`config.mk`:
```
export PLATFORM = ihp-sg13g2
export DESIGN_NAME = rx_fifo
export DESIGN_NICKNAME = d
export VERILOG_FILES = /design/src/rtl/rx_fifo.sv
export SDC_FILE = /design/constraint.sdc
export NUM_CORES = 1
export LEC_CHECK = 0
export BUFFER_PORTS_ARGS = -buffer_cell sg13g2_buf_2
export CELL_PAD_IN_SITES_DETAIL_PLACEMENT = 1
export CELL_PAD_IN_SITES_GLOBAL_PLACEMENT = 2
export CORE_MARGIN = 22
export CORE_UTILIZATION = 45
export CTS_BUF_LIST = sg13g2_buf_2 sg13g2_buf_4 sg13g2_buf_8
export CTS_CLUSTER_DIAMETER = 100
export DETAILED_ROUTE_END_ITERATION = 12
export PLACE_DENSITY = 0.88
export SETUP_SLACK_MARGIN = 0.15
export SLEW_MARGIN = 20
export SYNTH_ARGS = -nofsm -noshare
export SYNTH_HDL_FRONTEND = slang
export SYNTH_SLANG_ARGS = --single-unit
```
`constraint.sdc`:
```
create_clock -name clk -period 1.4 [get_ports clk]
set_input_delay 0.07 -clock clk [delete_from_list [all_inputs] [get_ports clk]]
set_output_delay 0.07 -clock clk [all_outputs]
set_load 0.03 [all_outputs]
```
`src/rtl/rx_fifo.sv`:
```
// Receive-side AXI-stream to AHIR pipe adapter: packs beats into {tlast, tdata, tkeep} words,
// buffers them in a DEPTH-entry circular FIFO and counts good/bad frames flagged via tuser.
module rx_fifo #(
   parameter int unsigned N     = 64,
   parameter int unsigned S     = N / 8,
   parameter int unsigned D     = N + S + 1,
   parameter int unsigned DEPTH = 4,
   parameter int unsigned AW    = $clog2(DEPTH)
) (
   input  logic         clk,
   input  logic         reset,
   input  logic [N-1:0] rx_axis_tdata,
   input  logic [S-1:0] rx_axis_tkeep,
   input  logic         rx_axis_tvalid,
   input  logic         rx_axis_tlast,
   input  logic         rx_axis_tuser,
   output logic         rx_axis_tready,
   output logic [D-1:0] write_pipe_data,
   output logic         write_pipe_req,
   input  logic         write_pipe_ack,
   output logic         rx_frame_active,
   output logic [15:0]  rx_good_frames,
   output logic [15:0]  rx_bad_frames
);

   typedef enum logic [0:0] {StIdle, StFrame} state_e;

   localparam logic [AW:0] CountFull = (AW + 1)'(DEPTH);

   logic [D-1:0]  mem_q [DEPTH];
   logic [D-1:0]  mem_d [DEPTH];
   logic [AW-1:0] wr_ptr_q, wr_ptr_d;
   logic [AW-1:0] rd_ptr_q, rd_ptr_d;
   logic [AW:0]   count_q, count_d;
   logic          ready_en_q, ready_en_d;
   logic [15:0]   good_q, good_d;
   logic [15:0]   bad_q, bad_d;
   state_e        state_q, state_d;

   logic full, empty, push, pop;

   always_comb begin
      full            = (count_q == CountFull);
      empty           = (count_q == '0);
      // tready depends only on registered state, never on write_pipe_ack.
      rx_axis_tready  = ready_en_q && !full;
      write_pipe_req  = !empty;
      write_pipe_data = mem_q[rd_ptr_q];
      push            = rx_axis_tvalid && rx_axis_tready;
      pop             = write_pipe_req && write_pipe_ack;
      rx_good_frames  = good_q;
      rx_bad_frames   = bad_q;
   end

   always_comb begin
      mem_d      = mem_q;
      wr_ptr_d   = wr_ptr_q;
      rd_ptr_d   = rd_ptr_q;
      count_d    = count_q;
      ready_en_d = 1'b1;
      good_d     = good_q;
      bad_d      = bad_q;
      if (push) begin
         mem_d[wr_ptr_q] = {rx_axis_tlast, rx_axis_tdata, rx_axis_tkeep};
         wr_ptr_d        = wr_ptr_q + AW'(1);
         if (rx_axis_tlast) begin
            if (rx_axis_tuser) bad_d = bad_q + 16'd1;
            else               good_d = good_q + 16'd1;
         end
      end
      if (pop) rd_ptr_d = rd_ptr_q + AW'(1);
      unique case ({push, pop})
         2'b10:   count_d = count_q + (AW + 1)'(1);
         2'b01:   count_d = count_q - (AW + 1)'(1);
         default: count_d = count_q;
      endcase
   end

   // Storage has no reset; emptiness is tracked solely by count_q.
   always_ff @(posedge clk) begin
      mem_q <= mem_d;
   end

   always_ff @(posedge clk or posedge reset) begin
      if (reset) begin
         wr_ptr_q   <= '0;
         rd_ptr_q   <= '0;
         count_q    <= '0;
         ready_en_q <= 1'b0;
         good_q     <= '0;
         bad_q      <= '0;
      end else begin
         wr_ptr_q   <= wr_ptr_d;
         rd_ptr_q   <= rd_ptr_d;
         count_q    <= count_d;
         ready_en_q <= ready_en_d;
         good_q     <= good_d;
         bad_q      <= bad_d;
      end
   end

   always_ff @(posedge clk or posedge reset) begin
      if (reset) state_q <= StIdle;
      else       state_q <= state_d;
   end

   always_comb begin
      state_d = state_q;
      if (push) begin
         unique case (state_q)
            StIdle:  if (!rx_axis_tlast) state_d = StFrame;
            StFrame: if (rx_axis_tlast)  state_d = StIdle;
            default: state_d = StIdle;
         endcase
      end
   end

   always_comb begin
      rx_frame_active = (state_q == StFrame);
   end

endmodule

```
==> out/results.tsv, run 1 <==
metric	value	unit
Total Die Area	83000	sq um
reg2reg setup slack	0.21	ns
initial core utilization	45.4	%
CTS tree	built	
r2r endpoint	mem_q[85]	
Max VDD drop	0.0140	V
CP Class	flop to output pin	
Critical Path Sink	write_pipe_data[55]	
Final Util	57.3	%
final setup violation count	0	
instance count on the critical path	5	
worst-path maximum fanout	7	
area occupied by multi-input gates	9480	sq um
Clock Path Buffers	3	
root buffer cell	buf_8	
Critical Path Source Type	flop	
final setup TNS	0	ns
area post-placement	30600	sq um
DR pass1 iterations	4	
overall routing resource usage	7.45	%
Avg Vias per Cell	5.58	
register area share after synthesis	60.9	%
commonest non-fill, non-tap cell in the layout	dfrbpq_1	
Mapped Area	26800	sq um
Layout area overhead	26.1	%
total grt overflow	0	
# fillers	3321	
Total Wirelength	47500	microns
total power	38200	uW
Worst EP required	1.33	ns
share of cells above drive strength 1	21.3	%
Initial DRC Count	280	
core area	59000	sq um
Fin. Hold Viols	0	
PD cells	1130	nW/um^2
Slew headroom	90.5	%
Final ANT Viol Nets	0	
pin count of the biggest net entering global routing	9	
count of different cell masters after synthesis	28	
Well Taps	0	
Chip Width	288	microns
Reg area	16300	sq um
CP Buf/Inv Count	4	
DP Worst Slack	0.0630	ns
hpwl dp	35800	microns
Antenna Cells	0	
Data arrival, critical path	1.12	ns
DR DRC count	0	
Reg clk slew, reported paths	0.03	ns
max-slew violations	0	
worst-margin pin slew	0.238	ns
die height	288	microns
# IOs	186	
Final Cycle Share	85.0	%
global placement routability congestion	0.533	
first-pass GRT wire length	73700	microns
initial antenna violation count	0	
Max Freq	0.840	GHz
Wirelength per Cell	30.7	microns
nets	1622	
Critical Path Source	rd_ptr_q[0]	
max-cap violations	0	
cell area after layout	33800	sq um
critical path's top delay family	buffers and inverters	
# rows	64	
Syn Inst Count	888	
cell breakdown of the critical path	buf_8 > buf_16 > buf_1 > mux4_1 > buf_2	
#FFs+latches synth	333	
number of global-route vias before repair	10300	
later-pin clock latency in the skew report	0.30	ns
max-fanout violation count	0	
most frequent cells in the layout	dfrbpq_1 (328), mux2_1 (294), tiehi (293)	
CP peak stage delay	0.24	ns
clock skew	0.0116	ns
Max H-tree Level	3	
Hold/Removal Path Class	input port to flop	
slowest CP cell	mux4_1	
CTS sink count	333	
path depth of the worst reg2reg path	8	
RR Startpoint	ready_en_q	
Port Buffers	185	
setup ws final	0.210	ns
Tmin final	1.19	ns
CP endpoint kind	output pin	
status	complete, no violations	
P_leak	1.71	uW
Syn Area/Cell	30.2	sq um
vias after detailed routing	8647	
yosys warns	1	
clock buffer count from CTS	51	
RSZ-0062 raised after global routing	yes	
[worst register-to-register path, stage delays in order, from the launching register on]
cell,delay [ns]
dfrbpq_2,0.19
nand2_2,0.06
a21oi_2,0.12
nand3b_1,0.13
buf_2,0.11
buf_8,0.09
buf_2,0.11
buf_8,0.10
mux2_1,0.14
[cells by family after synthesis]
family,after synthesis,share of synthesized area [%]
DFF,333,60.9
and+or+nand+nor,72,2.71
buffers and inverters,70,3.76
xor gates and xnor gates,38,2.06
other,1,0.0271
AOI/OAI and AO/OA,7,0.298
muxes,367,30.3
[stage by stage]
| step | hold WS [ns] | instances |
|---|---|---|
| 2_1_floorplan | 0.199 | 1180 |
| 3_3_place_gp | 0.274 | 1406 |
| 3_5_place_dp | 0.275 | 1406 |
| 4_1_cts | 0.00948 | 1540 |
| 5_1_grt | 0.000120 | 1549 |
| 6_report | 0.0324 | 1549 |
[flip-flops by register name, summed over array words and instances (netlist names)]
name and flops:
wr_ptr_q 2, count_q 3, rx_bad_frames 16, ready_en_q 1, mem_q 292, rd_ptr_q 2, rx_good_frames 16, rx_frame_active 1
[report_power, final]
group	internal, uW	switching, uW
Sequential	18800	1530
Clock	3050	2350
Combinational	7050	5410
[synthesized netlist by cell type]
| cell | count | area [sq um] |
|---|---|---|
| dfrbpq_1 | 333 | 16300 |
| mux2_1 | 294 | 5330 |
| mux4_1 | 73 | 2780 |
| xnor2_1 | 35 | 508 |
| buf_8 | 24 | 566 |
| nand4_1 | 22 | 240 |
| buf_1 | 20 | 145 |
| buf_4 | 15 | 218 |
| and2_1 | 10 | 90.7 |
| nand3_1 | 10 | 90.7 |
| nand2_1 | 7 | 50.8 |
| inv_1 | 6 | 32.7 |
| and4_1 | 5 | 72.6 |
| buf_2 | 5 | 45.4 |
| a21oi_1 | 4 | 36.3 |
| nor3_1 | 4 | 36.3 |
| nor2_1 | 3 | 21.8 |
| xor2_1 | 3 | 43.5 |
| a21oi_2 | 2 | 29.0 |
| and3_1 | 2 | 25.4 |
| nand2b_1 | 2 | 18.1 |
| nand3b_1 | 2 | 25.4 |
| nor2_2 | 2 | 21.8 |
| a221oi_1 | 1 | 14.5 |
| and3_2 | 1 | 12.7 |
| nor2b_1 | 1 | 9.07 |
| nor4_1 | 1 | 10.9 |
| tiehi | 1 | 7.26 |
[cell type report]
cell class | instances | share of cell area [%]
sequential | 333 | 48.3
multi-input combinational | 484 | 28.0
timing repair buffer | 375 | 13.2
tie | 293 | 6.29
clock buffer | 58 | 4.05
inverter | 6 | 0.0966
[worst min path at each step]
| stage | startpoint | end | cells after the start |
|---|---|---|---|
| finish | write_pipe_ack | rd_ptr_q[1] | 3 |
| global route | write_pipe_ack | rd_ptr_q[1] | 3 |
| CTS | rx_axis_tlast | mem_q[145] | 2 |
| detailed placement | rx_good_frames[15] | rx_good_frames[15] | 1 |
| global placement | rx_good_frames[15] | rx_good_frames[15] | 1 |
| floorplan | rx_axis_tdata[2] | mem_q[10] | 1 |
[routing by layer]
metal	share of wire, %	vias to the layer above	global-route usage (%)	wire, microns
Metal5	0	-	0	0
Metal4	0.29	0	0.0258	139
Metal3	46	18	12.4	21600
Metal2	54	3978	17.9	25800
Metal1	-	4651	-	-
[timing repair]
action | 4_1_cts | 5_1_grt
endpoints found under the hold margin | 280 | 1
setup buffers | 4 | 8
hold buffers | 72 | 1
pin swaps | 2 | 4
gates resized for setup | 57 | 39
setup endpoints to repair | 246 | 256
No activity file was read; power rests on OpenSTA's default activity.
==> run 2: changes to the inputs <==
--- a/config.mk
+++ b/config.mk
@@ -9,11 +9,11 @@
 export CELL_PAD_IN_SITES_DETAIL_PLACEMENT = 1
 export CELL_PAD_IN_SITES_GLOBAL_PLACEMENT = 2
 export CORE_MARGIN = 22
-export CORE_UTILIZATION = 45
+export CORE_UTILIZATION = 41
 export CTS_BUF_LIST = sg13g2_buf_2 sg13g2_buf_4 sg13g2_buf_8
 export CTS_CLUSTER_DIAMETER = 100
 export DETAILED_ROUTE_END_ITERATION = 12
-export PLACE_DENSITY = 0.88
+export PLACE_DENSITY = 0.85
 export SETUP_SLACK_MARGIN = 0.15
 export SLEW_MARGIN = 20
 export SYNTH_ARGS = -nofsm -noshare
==> constraint.sdc (replaced) <==
create_clock -name clk -period 0.96 [get_ports clk]
set_input_delay 0.048 -clock clk [delete_from_list [all_inputs] [get_ports clk]]
set_output_delay 0.048 -clock clk [all_outputs]
set_load 0.03 [all_outputs]
==> out/results.tsv, run 2 (same netlist as run 1, synthesis figures left out) <==
metric	value	unit
post-route insts no fill	1616	
failing checks	negative setup slack	
Max Freq	0.830	GHz
clock skew	0.0146	ns
DR pass1 iterations	4	
max-slew violations	0	
Layout area overhead	40.5	%
CP Class	flop to output pin	
Slew headroom	90.7	%
worst-margin pin slew	0.234	ns
commonest non-fill, non-tap cell in the layout	dfrbpq_1	
DP Worst Slack	-0.255	ns
Port Buffers	185	
hpwl dp	37100	microns
max-fanout violation count	0	
most frequent cells in the layout	dfrbpq_1 (309), mux2_1 (294), tiehi (293)	
Total Die Area	89800	sq um
CTS sink count	333	
initial core utilization	41.4	%
number of flip-flops under the largest register name	292	
PD cells	1580	nW/um^2
later-pin clock latency in the skew report	0.31	ns
Net Sw Power	14500	uW
nets	1689	
worst-path maximum fanout	7	
Clock Path Buffers	3	
Well Taps	0	
Final ANT Viol Nets	0	
DR DRC count	0	
Antenna Cells	0	
die height	300	microns
vias after detailed routing	9039	
Tmin final	1.20	ns
first-pass GRT wire length	78200	microns
Max VDD drop	0.0249	V
Placed Instances	1447	
number of global-route vias before repair	10400	
# IOs	186	
Fin. Hold Viols	0	
global placement routability congestion	0.523	
Gate power share	36.8	%
Final Cycle Share	125	%
Worst EP required	0.91	ns
Pint	45200	uW
# rows	67	
share of cells above drive strength 1	27.2	%
Chip Width	300	microns
Flop pwr share	49.9	%
RSZ-0062 raised after global routing	yes	
root buffer cell	buf_8	
pin count of the biggest net entering global routing	9	
Sw Ratio	24.2	%
setup ws final	-0.244	ns
max-cap violations	0	
CP endpoint kind	output pin	
clock buffer count from CTS	51	
Max H-tree Level	3	
P_leak	1.93	uW
Data arrival, critical path	1.16	ns
Critical Path Source Type	flop	
total grt overflow	0	
status	complete, but fails checks	
initial antenna violation count	0	
core area	64700	sq um
Hold/Removal Path Class	input port to flop	
Reg clk slew, reported paths	0.03	ns
Initial DRC Count	280	
Avg Vias per Cell	5.59	
final setup violation count	403	
Wirelength per Cell	32.8	microns
Clk network pwr share	13.3	%
overall routing resource usage	7.47	%
Largest Register	mem_q	
Total Wirelength	53000	microns
CTS tree	built	
==> run 2: timing repair <==
action                                  4_1_cts  5_1_grt
gates cloned                                  0        0
hold buffers                                 74        0
resized for setup                           157      149
setup buffers                                21       16
hold endpoints to repair                    294        0
endpoints found under the setup margin      420      427
pin swaps                                    14       16
==> run 2: path summary, 6_finish.rpt <==
kind,cells past startpoint,endpoint,startpoint,slack (ns)
worst max-delay path,5,write_pipe_data[60],rd_ptr_q[0],-0.24
worst min-delay path,3,rd_ptr_q[1],write_pipe_ack,0.03
worst max register to register,8,mem_q[136],count_q[1],-0.24
worst min register to register,1,rx_good_frames[15],rx_good_frames[15],0.27
max in group asynchronous,4,rx_good_frames[0],reset,0.25
min in group asynchronous,3,rx_good_frames[13],reset,0.40
==> run 2: layout make-up <==
cell class,instances,area [sq um]
repair buffers,442,8220
tie cells,293,2130
flip-flops and latches,333,16400
multi-input cells,484,9540
clock buffers,58,1370
fillers,3492,27000
inverters,6,36.3
==> run 2: layer usage <==
layer / vias to the layer above / GRT usage (%) / routed length, microns
Metal2: 4168 / 18.9 / 30500
Metal4: 0 / 0 / 356
Metal1: 4823 / - / -
Metal3: 48 / 11.7 / 22100
Metal5: - / 0 / 0
==> run 2: metrics by stage <==
| stage | total power, uW | instance area (sq um) | hold WS [ns] | setup TNS (ns) | util [%] |
|---|---|---|---|---|---|
| 4_1_cts | 58200 | 36100 | 0.000510 | -60.90 | 55.8 |
| 3_3_place_gp | 47800 | 31800 | 0.265 | -40.37 | 49.1 |
| 6_report | 59700 | 37700 | 0.0314 | -70.06 | 58.2 |
| 5_1_grt | 62100 | 37700 | 0.0112 | -100.30 | 58.2 |
| 2_1_floorplan | 42800 | 30000 | 0.177 | -19.74 | - |
| 3_5_place_dp | 48100 | 31800 | 0.266 | -47.35 | 49.1 |
==> run 2: power groups by stage <==
| stage | Clock (uW) | Combinational (uW) | Sequential [uW] |
|---|---|---|---|
| floorplan | 0 | 13600 | 29200 |
| CTS | 8060 | 20400 | 29700 |
| detailed placement | 0 | 18200 | 29900 |
| global route | 8610 | 23200 | 30200 |
| finish | 7930 | 22000 | 29800 |
| global placement | 0 | 18100 | 29700 |
==> run 2: worst max-delay path: stages (launching register included) <==
cell      delay (ns)
dfrbpq_2        0.23
buf_16          0.11
buf_16          0.08
buf_16          0.07
mux4_1          0.25
buf_4           0.11
